[config.mk]
export PLATFORM = asap7
export DESIGN_NAME = timer_multi
export DESIGN_NICKNAME = d
export VERILOG_FILES = /design/src/rtl/timer_pkg.sv /design/src/rtl/timer_chan.sv /design/src/rtl/timer_multi.sv
export SDC_FILE = /design/constraint.sdc
export NUM_CORES = 1
export LEC_CHECK = 0
export ABC_AREA = 1
export ABC_CLOCK_PERIOD_IN_PS = 604
export BUFFER_PORTS_ARGS = -buffer_cell BUFx2_ASAP7_75t_R
export CORE_ASPECT_RATIO = 1.1
export CORE_MARGIN = 1.5
export CORE_UTILIZATION = 55
export CORNER = TC
export DETAILED_ROUTE_END_ITERATION = 10
export PLACE_DENSITY = 0.76
export SLEW_MARGIN = 20
export SYNTH_ARGS = -nofsm -noshare
export SYNTH_HDL_FRONTEND = slang
export SYNTH_SLANG_ARGS = --single-unit
export TNS_END_PERCENT = 100
[constraint.sdc]
# times in ps, capacitances in fF
create_clock -name clock -period 604 [get_ports clock]
set_input_delay 60.4 -clock clock [delete_from_list [all_inputs] [get_ports clock]]
set_output_delay 60.4 -clock clock [all_outputs]
set_load 1 [all_outputs]
[src/rtl/timer_pkg.sv]
// Shared definitions for the multi-channel timer: mode encodings,
// default sizes and the config-address width helper.
package timer_pkg;

  typedef enum logic [1:0] {
    MODE_WRAP     = 2'b00,
    MODE_SAT      = 2'b01,
    MODE_ONESHOT  = 2'b10,
    MODE_PERIODIC = 2'b11
  } mode_e;

  localparam int DEF_CHANNELS = 4;
  localparam int DEF_WIDTH    = 16;
  localparam int DEF_PRE_W    = 8;

  // A single channel still gets a 1-bit address so the port never collapses.
  function automatic int ch_w(input int n);
    return (n > 1) ? $clog2(n) : 1;
  endfunction

endpackage

[src/rtl/timer_chan.sv]
// One timer channel: count, enable delay, config registers and the
// mode-dependent match/done logic. Advances only when eligible_o-style gating holds.
module timer_chan
  import timer_pkg::*;
#(
  parameter int WIDTH = DEF_WIDTH
) (
  input  logic             clock,
  input  logic             reset,
  input  logic             tick_i,
  input  logic             en_i,
  input  logic             clr_i,
  input  logic             cfg_we_i,
  input  mode_e            cfg_mode_i,
  input  logic [WIDTH-1:0] cfg_cmp_i,
  output logic [WIDTH-1:0] cnt_o,
  output logic             valid_o,
  output logic             match_o,
  output logic             done_o
);

  localparam logic [WIDTH-1:0] ONE = WIDTH'(1);

  logic [WIDTH-1:0] cnt_q, cnt_d;
  logic [WIDTH-1:0] cmp_q, cmp_d;
  mode_e            mode_q, mode_d;
  logic             en_d_q;
  logic             match_q, match_d;
  logic             done_q, done_d;
  logic [WIDTH-1:0] nxt;
  logic             elig;

  assign nxt  = cnt_q + ONE;
  // The enable must have been high on the previous edge too.
  assign elig = en_i && en_d_q && tick_i;

  always_comb begin
    cnt_d   = cnt_q;
    done_d  = done_q;
    match_d = 1'b0;
    if (clr_i) begin
      cnt_d  = '0;
      done_d = 1'b0;
    end else if (elig) begin
      unique case (mode_q)
        MODE_WRAP: begin
          cnt_d   = nxt;
          match_d = (nxt == cmp_q);
        end
        MODE_SAT: begin
          if (cnt_q != '1) begin
            cnt_d   = nxt;
            match_d = (nxt == cmp_q);
          end
        end
        MODE_ONESHOT: begin
          if (!done_q) begin
            if (cnt_q == cmp_q) begin
              done_d  = 1'b1;
              match_d = 1'b1;
            end else begin
              cnt_d = nxt;
              if (nxt == cmp_q) begin
                done_d  = 1'b1;
                match_d = 1'b1;
              end
            end
          end
        end
        MODE_PERIODIC: begin
          if (cnt_q >= cmp_q) begin
            cnt_d   = '0;
            match_d = 1'b1;
          end else begin
            cnt_d = nxt;
          end
        end
        default: cnt_d = cnt_q;
      endcase
    end
  end

  // A config write lands at the edge, so this cycle's increment still sees the old values.
  always_comb begin
    mode_d = mode_q;
    cmp_d  = cmp_q;
    if (cfg_we_i) begin
      mode_d = cfg_mode_i;
      cmp_d  = cfg_cmp_i;
    end
  end

  always_ff @(posedge clock) begin
    if (!reset) begin
      cnt_q   <= '0;
      cmp_q   <= '1;
      mode_q  <= MODE_WRAP;
      en_d_q  <= 1'b0;
      match_q <= 1'b0;
      done_q  <= 1'b0;
    end else begin
      cnt_q   <= cnt_d;
      cmp_q   <= cmp_d;
      mode_q  <= mode_d;
      en_d_q  <= en_i;
      match_q <= match_d;
      done_q  <= done_d;
    end
  end

  assign cnt_o   = cnt_q;
  assign valid_o = en_d_q;
  assign match_o = match_q;
  assign done_o  = done_q;

endmodule

[src/rtl/timer_multi.sv]
// Multi-channel cycle timer: shared prescaler, config address decode and
// an array of independent timer_chan instances.
module timer_multi
  import timer_pkg::*;
#(
  parameter  int CHANNELS = DEF_CHANNELS,
  parameter  int WIDTH    = DEF_WIDTH,
  parameter  int PRE_W    = DEF_PRE_W,
  localparam int CH_W     = ch_w(CHANNELS)
) (
  input  logic                      clock,
  input  logic                      reset,
  input  logic [PRE_W-1:0]          prescale,
  input  logic [CHANNELS-1:0]       t_en,
  input  logic [CHANNELS-1:0]       t_clr,
  input  logic                      cfg_we,
  input  logic [CH_W-1:0]           cfg_ch,
  input  logic [1:0]                cfg_mode,
  input  logic [WIDTH-1:0]          cfg_cmp,
  output logic [CHANNELS-1:0]       t_valid,
  output logic [CHANNELS*WIDTH-1:0] t_out,
  output logic [CHANNELS-1:0]       t_match,
  output logic [CHANNELS-1:0]       t_done
);

  localparam logic [PRE_W-1:0] PRE_ONE = PRE_W'(1);

  logic [PRE_W-1:0]                pre_cnt_q, pre_cnt_d;
  logic                            tick;
  logic [CHANNELS-1:0]             cfg_sel;
  logic [CHANNELS-1:0][WIDTH-1:0]  cnt;

  // >= rather than == so lowering prescale mid-period cannot strand the counter.
  always_comb begin
    tick      = (pre_cnt_q >= prescale);
    pre_cnt_d = tick ? '0 : pre_cnt_q + PRE_ONE;
  end

  always_ff @(posedge clock) begin
    if (!reset) pre_cnt_q <= '0;
    else        pre_cnt_q <= pre_cnt_d;
  end

  // Addresses at or beyond CHANNELS match no instance and are dropped.
  always_comb begin
    cfg_sel = '0;
    for (int k = 0; k < CHANNELS; k++)
      cfg_sel[k] = cfg_we && (int'(cfg_ch) == k);
  end

  for (genvar k = 0; k < CHANNELS; k++) begin : g_ch
    timer_chan #(
      .WIDTH(WIDTH)
    ) u_chan (
      .clock      (clock),
      .reset      (reset),
      .tick_i     (tick),
      .en_i       (t_en[k]),
      .clr_i      (t_clr[k]),
      .cfg_we_i   (cfg_sel[k]),
      .cfg_mode_i (mode_e'(cfg_mode)),
      .cfg_cmp_i  (cfg_cmp),
      .cnt_o      (cnt[k]),
      .valid_o    (t_valid[k]),
      .match_o    (t_match[k]),
      .done_o     (t_done[k])
    );
  end

  assign t_out = cnt;

endmodule

==> impl_metrics.env, run 1 <==
export IMPL_status="completed"
export IMPL_cts_hold_buf=8
export IMPL_core_um2=347.5
export IMPL_fin_crit_sh_pct=75.86
export IMPL_synth_top_area_share_pct=23.48
export IMPL_grt_remaining_overflow=0
export IMPL_htree_levels=4
export IMPL_fill_cells=1880
export IMPL_first_global_vias=12470
export IMPL_post_dp_cell_area_um2=199.1
export IMPL_rows=72
export IMPL_clkTransAtPathRegs_ps=17
export IMPL_remaining_drc_errors=0
export IMPL_p_int_w=0.0005058
export IMPL_cts_resized=0
export IMPL_setup_viol=0
export IMPL_ys_warn_count=1
export IMPL_synth_seq_area_share_pct=23.48
export IMPL_cts_inserted_buffers=17
export IMPL_hold_class="in2reg"
export IMPL_wl_per_cell_um=2.179
export IMPL_critPathArrivalTime_ps=525
export IMPL_synthCells=1630
export IMPL_die_height_um=22.68
export IMPL_antenna_cells=0
export IMPL_p_comb_share_pct=10.9
export IMPL_pwr_share_clk_pct=42.7
export IMPL_leakagePower_nw=187.9
export IMPL_placedCellCount=1802
export IMPL_synthArstFlopShare_pct=0
export IMPL_seqPwrFrac_pct=46.3
export IMPL_drtIter0Drc=274
export IMPL_setup_tns_final_ps=0
export IMPL_cp_slowest_cell="DFFHQNx1"
export IMPL_die_area_um2=473.9
export IMPL_viasPerCell=7.095
export IMPL_synth_fp_nets=1669
export IMPL_pin_count=115
export IMPL_path_max_fanout=10
export IMPL_r2r_start="g_ch[2].u_chan.cnt_o[1]"
export IMPL_yosysTopAreaCell="DFFHQNx1"
export IMPL_tightestPinTransition_ps=246.3
export IMPL_clock_sink_count=156
export IMPL_cp_required_ps=671
export IMPL_grt_pass1_wl_mm=6.293
export IMPL_startpoint_type="flip-flop"
export IMPL_timing_fmax_mhz=2183
export IMPL_io_buffers=114
export IMPL_switchingPower_w=0.0001970
export IMPL_finalMaxSlewViolations=0
export IMPL_ys_seq_elements=156
export IMPL_final_cell_area_um2=206.0
export IMPL_grt_usage_pct=10.33
export IMPL_power_density_nw_per_um2=3413
export IMPL_max_vdd_ir_drop_mv=2.002
export IMPL_start_util_pct=55.76
export IMPL_critical_path_class="reg2reg"
export IMPL_drv_cap=0
export IMPL_clk_latency_ps=90
export IMPL_rsz0062_at_grt="false"
export IMPL_startpoint="g_ch[2].u_chan.cnt_o[1]"
export IMPL_cts_path_max_buffers=2
export IMPL_swShare_pct=28.03
export IMPL_synth_area_per_cell_um2=0.1189
export IMPL_gp_congestion=0.5676
export IMPL_synth_distinct_cells=39
export IMPL_slowest_delay_ps=85
export IMPL_period_minus_slack_ps=458.2
export IMPL_drtAntennaViolNets=0
export IMPL_hold_start="t_en[0]"
export IMPL_cts_root_buffer="BUFx4"
export IMPL_vias=13070
export IMPL_final_nets=1724
export IMPL_drtPass1Iterations=4
export IMPL_setup_worst_path_end_class="flip-flop"
export IMPL_syn_cell_area_um2=193.7
export IMPL_die_width_um=20.89
export IMPL_area_growth_pct=6.336
export IMPL_final_hold_viol_count=0
export IMPL_finalWirelength_mm=4.014
export IMPL_slew_limit_headroom_pct=23.02
export IMPL_synthTopCellsByArea="DFFHQNx1 (23%), NOR2x1 (9.8%), XOR2x2 (9.4%)"
export IMPL_worstPathCellList="NOR2x2 -> NAND2x1 -> NOR2x2 -> NAND2x2 -> NOR2x1 -> AND3x1 -> AND2x2 -> AOI21x1 -> BUFx3 -> NAND3x1 -> AOI21x1"
export IMPL_postCtsSetupRepairBufs=0
export IMPL_drive_above_1_share_pct=28.62
export IMPL_ys_flop_type="DFFHQNx1"
export IMPL_place_hpwl_mm=3.119
export IMPL_cts_tree="done"
export IMPL_finalNonFillerCells=1842
export IMPL_finalClockSkew_ps=6.758
export IMPL_grt_max_degree=46
==> through the flow <==
stage	setup slack, ps	power [W]	hold WS, ps	utilization (%)
6_report	145.8	0.0007031	9.912	59.29
4_1_cts	145.7	0.0007060	6.134	59.29
3_3_place_gp	166.3	0.0004119	56.97	57.21
2_1_floorplan	251.2	0.0003987	54.96	-
5_1_grt	132.8	0.0007186	3.106	59.29
3_5_place_dp	157.9	0.0004125	57.05	57.30
==> worst max-delay path, delay by kind of cell (launching register included) <==
kind,cells,cell delay [ps]
compound gates,2,88
buf+inv,1,58
flops,1,85
simple gates,8,200
==> power by group through the flow <==
stage | Clock [W] | Combinational [W] | Sequential [W]
floorplan | 0 | 0.0000640 | 0.000335
detailed placement | 0 | 0.0000757 | 0.000337
global placement | 0 | 0.0000750 | 0.000337
global route | 0.000312 | 0.0000803 | 0.000326
finish | 0.000300 | 0.0000767 | 0.000326
CTS | 0.000303 | 0.0000767 | 0.000326
==> cells in the final DEF (no fill, tap or decap), types with 4 or more instances in the layout <==
master,instances
AND2x2,91
AND3x1,28
AO21x1,42
AOI21x1,135
BUFx10,17
BUFx2,123
BUFx3,8
DFFHQNx1,156
INVx1,185
INVx2,8
MAJx2,27
NAND2x1,178
NAND2x2,4
NAND3x1,62
NOR2x1,217
NOR2x2,10
NOR3x1,18
OA211x2,6
OA21x2,8
OAI21x1,119
OR2x2,9
OR3x1,58
XNOR2x2,40
XOR2x2,113
==> per-layer routing <==
| metal | GRT usage [%] | wire, um |
|---|---|---|
| M2 | 23.08 | 1529 |
| M3 | 22.22 | 2067 |
| M4 | 2.988 | 362 |
| M5 | 1.484 | 54 |
| M6 | 0 | 0 |
| M7 | 0 | 0 |
==> cell type report <==
type / count / area (um2) / area share (%)
Inverter: 195 / 8.792 / 4.268
Tap cell: 144 / 4.199 / 2.038
Clock buffer: 20 / 4.082 / 1.982
Clock inverter: 12 / 2.260 / 1.097
Multi-Input combinational cell: 1183 / 131.3 / 63.74
Timing Repair Buffer: 132 / 9.885 / 4.798
Sequential cell: 156 / 45.49 / 22.08
==> flip-flops by register name, indices dropped and copies added (netlist names) <==
name                 count
g_ch.u_chan.valid_o      4
g_ch.u_chan.done_o       4
pre_cnt_q                8
g_ch.u_chan.cnt_o       64
g_ch.u_chan.match_o      4
g_ch.u_chan.mode_q       8
g_ch.u_chan.cmp_q       64
==> path summary, 6_finish.rpt <==
check                                  end  slack (ps)  cells past startpoint
setup reg to reg  g_ch[2].u_chan.cnt_o[10]         146                     11
hold reg to reg      g_ch[1].u_chan.done_o          57                      1
setup / recovery  g_ch[2].u_chan.cnt_o[10]         146                     11
hold / removal      g_ch[0].u_chan.valid_o          10                      3
==> cell usage after synthesis, types with 10 or more instances <==
cell and count:
NOR3x1 18, NAND3x1 62, XOR2x2 113, NOR2x1 217, AND3x1 28, BUFx3 10, AOI21x1 135, OAI21x1 119
XNOR2x2 40, BUFx2 73, MAJx2 27, OR3x1 58, DFFHQNx1 156, AND2x2 91, AO21x1 42, INVx1 186
NAND2x1 178, NOR2x2 10
==> cell families after synthesis <==
kind of cell,after synthesis,share of synthesized area [%]
flops,156,23.48
buf+inv,291,8.745
simple gates,683,34.53
xor+xnor,153,12.67
compound gates,320,18.75
fa+ha+maj,27,1.829
Note: power is estimated with default switching activity, not from simulation.
==> run 2: changes to the inputs <==
Settings changed: ABC_CLOCK_PERIOD_IN_PS 604 to 470.
Clock period 604 ps to 470 ps, I/O delays scaled along.
==> run 2 against run 1 <==
Clock power up 34%. Clock skew shrank 0.14 ps. Sequential share of layout area shrank 0.21 points. Die area stayed put. Register-to-register slack got worse by 98 ps. Sequential cell count is the same. Via count up 1.1%. Fmax up 8.6%. Count of clock-buffer cells in the layout grew 1. Critical path type unchanged. Critical endpoint unchanged. Largest cell class unchanged.
==> impl_metrics.env, run 2 (synthesis results as in run 1) <==
export IMPL_wl_m2_mm=1.528
export IMPL_worst_r2r_endpoint="g_ch[2].u_chan.cnt_o[10]"
export IMPL_cp_slowest_cell="DFFHQNx1"
export IMPL_clk_latency_ps=89
export IMPL_r2r_start="g_ch[2].u_chan.cnt_o[3]"
export IMPL_cts_path_max_buffers=2
export IMPL_rsz0062_at_grt="false"
export IMPL_regToRegSetupSlack_ps=48
export IMPL_final_nets=1749
export IMPL_startpoint_type="flip-flop"
export IMPL_path_max_fanout=8
export IMPL_reg2regPathDepth=11
export IMPL_fin_crit_sh_pct=89.74
export IMPL_cts_root_buffer="BUFx4"
export IMPL_first_global_vias=12340
export IMPL_postCtsSetupRepairBufs=0
export IMPL_finalClockSkew_ps=6.622
export IMPL_fill_cells=1852
export IMPL_max_vdd_ir_drop_mv=2.941
export IMPL_area_growth_pct=7.338
export IMPL_drtAntennaViolNets=0
export IMPL_wl_per_cell_um=2.163
export IMPL_core_um2=347.5
export IMPL_die_width_um=20.89
export IMPL_grt_remaining_overflow=0
export IMPL_die_area_um2=473.9
export IMPL_final_cell_mix="NOR2x1 (217), INVx1 (185), NAND2x1 (178), DFFHQNx1 (156), AOI21x1 (135)"
export IMPL_grtUsagem2_pct=23.36
export IMPL_grt_usage_pct=10.35
export IMPL_vias=13220
export IMPL_whs_ps=5.793
export IMPL_antenna_cells=0
export IMPL_setup_viol=0
export IMPL_rows=72
export IMPL_cts_inserted_buffers=17
export IMPL_viasPerCell=7.080
export IMPL_hold_depth=3
export IMPL_power_density_nw_per_um2=4427
export IMPL_tightestPinTransition_ps=211.0
export IMPL_worstPathCellList="NOR2x1 -> NAND2x1 -> NOR2x2 -> NAND2x2 -> NOR2x1 -> AND3x1 -> AND2x2 -> AOI21x1 -> BUFx3 -> NAND3x1 -> AOI21x1"
export IMPL_gp_congestion=0.5763
export IMPL_cts_tree="done"
export IMPL_clock_sink_count=156
export IMPL_critical_path_class="reg2reg"
export IMPL_drv_cap=0
export IMPL_period_minus_slack_ps=421.8
export IMPL_hold_path_end="g_ch[0].u_chan.cmp_q[12]"
export IMPL_timing_fmax_mhz=2371
export IMPL_mostFrequentLayoutCell="NOR2x1"
export IMPL_hold_start="cfg_cmp[12]"
export IMPL_setup_tns_final_ps=0
export IMPL_clkTransAtPathRegs_ps=19
export IMPL_leakagePower_nw=191.2
export IMPL_slew_limit_headroom_pct=34.07
export IMPL_die_height_um=22.68
export IMPL_m4_length_um=383
export IMPL_grt_use_m3_pct=22.08
export IMPL_grt_pass1_wl_mm=6.295
export IMPL_wl_m3_mm=2.070
export IMPL_remaining_drc_errors=0
export IMPL_finalMaxSlewViolations=0
export IMPL_drive_above_1_share_pct=29.66
export IMPL_status="completed"
export IMPL_hold_class="in2reg"
export IMPL_io_buffers=114
export IMPL_startpoint="g_ch[2].u_chan.cnt_o[3]"
export IMPL_cp_required_ps=540
export IMPL_critPathArrivalTime_ps=492
export IMPL_setup_worst_path_end_class="flip-flop"
export IMPL_final_hold_viol_count=0
export IMPL_grt_max_degree=37
export IMPL_gr_usage_m4_pct=2.922
export IMPL_busiest_layer="M2"
export IMPL_htree_levels=4
export IMPL_slowest_delay_ps=80
export IMPL_drtIter0Drc=212
export IMPL_pin_count=115
export IMPL_drtPass1Iterations=3
export IMPL_finalWirelength_mm=4.038
export IMPL_place_hpwl_mm=3.138
export IMPL_start_util_pct=55.76
run 2: cell types whose count changed in the layout (fill, tap and decap cells not counted):
| cell | delta |
|---|---|
| BUFx3 | +16 |
| BUFx2 | +11 |
| BUFx6f | -2 |
| INVx5 | -2 |
| INVx6 | +2 |
| BUFx10 | -1 |
| BUFx24 | +1 |
| BUFx4f | +1 |
| CKINVDCx5p33 | -1 |
| CKINVDCx6p67 | -1 |
| CKINVDCx8 | +1 |
run 2: worst max-delay path by stage:
stage | end | slack [ps] | depth (start not counted)
6_report | g_ch[2].u_chan.cnt_o[10] | 48 | 11
5_1_grt | g_ch[2].u_chan.cnt_o[10] | 36 | 11
4_1_cts | g_ch[2].u_chan.cnt_o[10] | 53 | 11
3_5_place_dp | g_ch[2].u_chan.cnt_o[8] | 57 | 11
3_3_place_gp | g_ch[2].u_chan.cnt_o[11] | 63 | 11
2_1_floorplan | g_ch[1].u_chan.cnt_o[0] | 117 | 11
run 2: cell type report:
cell class | instances | area, um2 | area share, %
clock buffer | 21 | 4.432 | 2.131
clock inverter | 11 | 1.939 | 0.9325
inverter | 195 | 8.792 | 4.228
multi-input combinational | 1183 | 131.3 | 63.14
sequential | 156 | 45.49 | 21.87
tap | 144 | 4.199 | 2.019
timing repair buffer | 157 | 11.80 | 5.672
run 2: repair_timing:
| action | 4_1_cts | 5_1_grt |
|---|---|---|
| hold endpoints to repair | 9 | 5 |
| gates resized for setup | 0 | 0 |
| hold buffers | 15 | 4 |
| setup endpoints to repair | 0 | 0 |
run 2: through the flow:
step / power, W / util (%) / cell area [um2] / cells / setup WS [ps]
global placement: 0.0005300 / 57.62 / 200.2 / 1816 / 63.48
global route: 0.0009405 / 59.85 / 208.0 / 1867 / 36.06
detailed placement: 0.0005308 / 57.62 / 200.2 / 1816 / 56.80
CTS: 0.0009240 / 59.76 / 207.7 / 1863 / 53.13
floorplan: 0.0005124 / - / 193.7 / 1630 / 117.2
finish: 0.0009206 / 59.85 / 208.0 / 1867 / 48.24
run 2: critical path: cells and delay by family (launching register included):
kind	cells	cell delay, ps
AND/OR/NAND/NOR	8	203
flip-flops	1	80
AO/OA/AOI/OAI	2	64
buffers and inverters	1	51
run 2: where the power goes:
part           internal, W  leakage, nW  total, W  switching, W
Sequential        0.000405         34.1  0.000419     0.0000135
Clock             0.000215         8.45  0.000401      0.000186
Combinational    0.0000473          149  0.000101     0.0000533
Total             0.000668          191  0.000921      0.000253
run 2: metal layers:
| layer | vias to the layer above | part of all wire [%] |
|---|---|---|
| M1 | 5312 | - |
| M2 | 7224 | 38 |
| M3 | 611 | 51 |
| M4 | 72 | 9.5 |
| M5 | 0 | 1.4 |
| M6 | 0 | 0 |
| M7 | - | 0 |
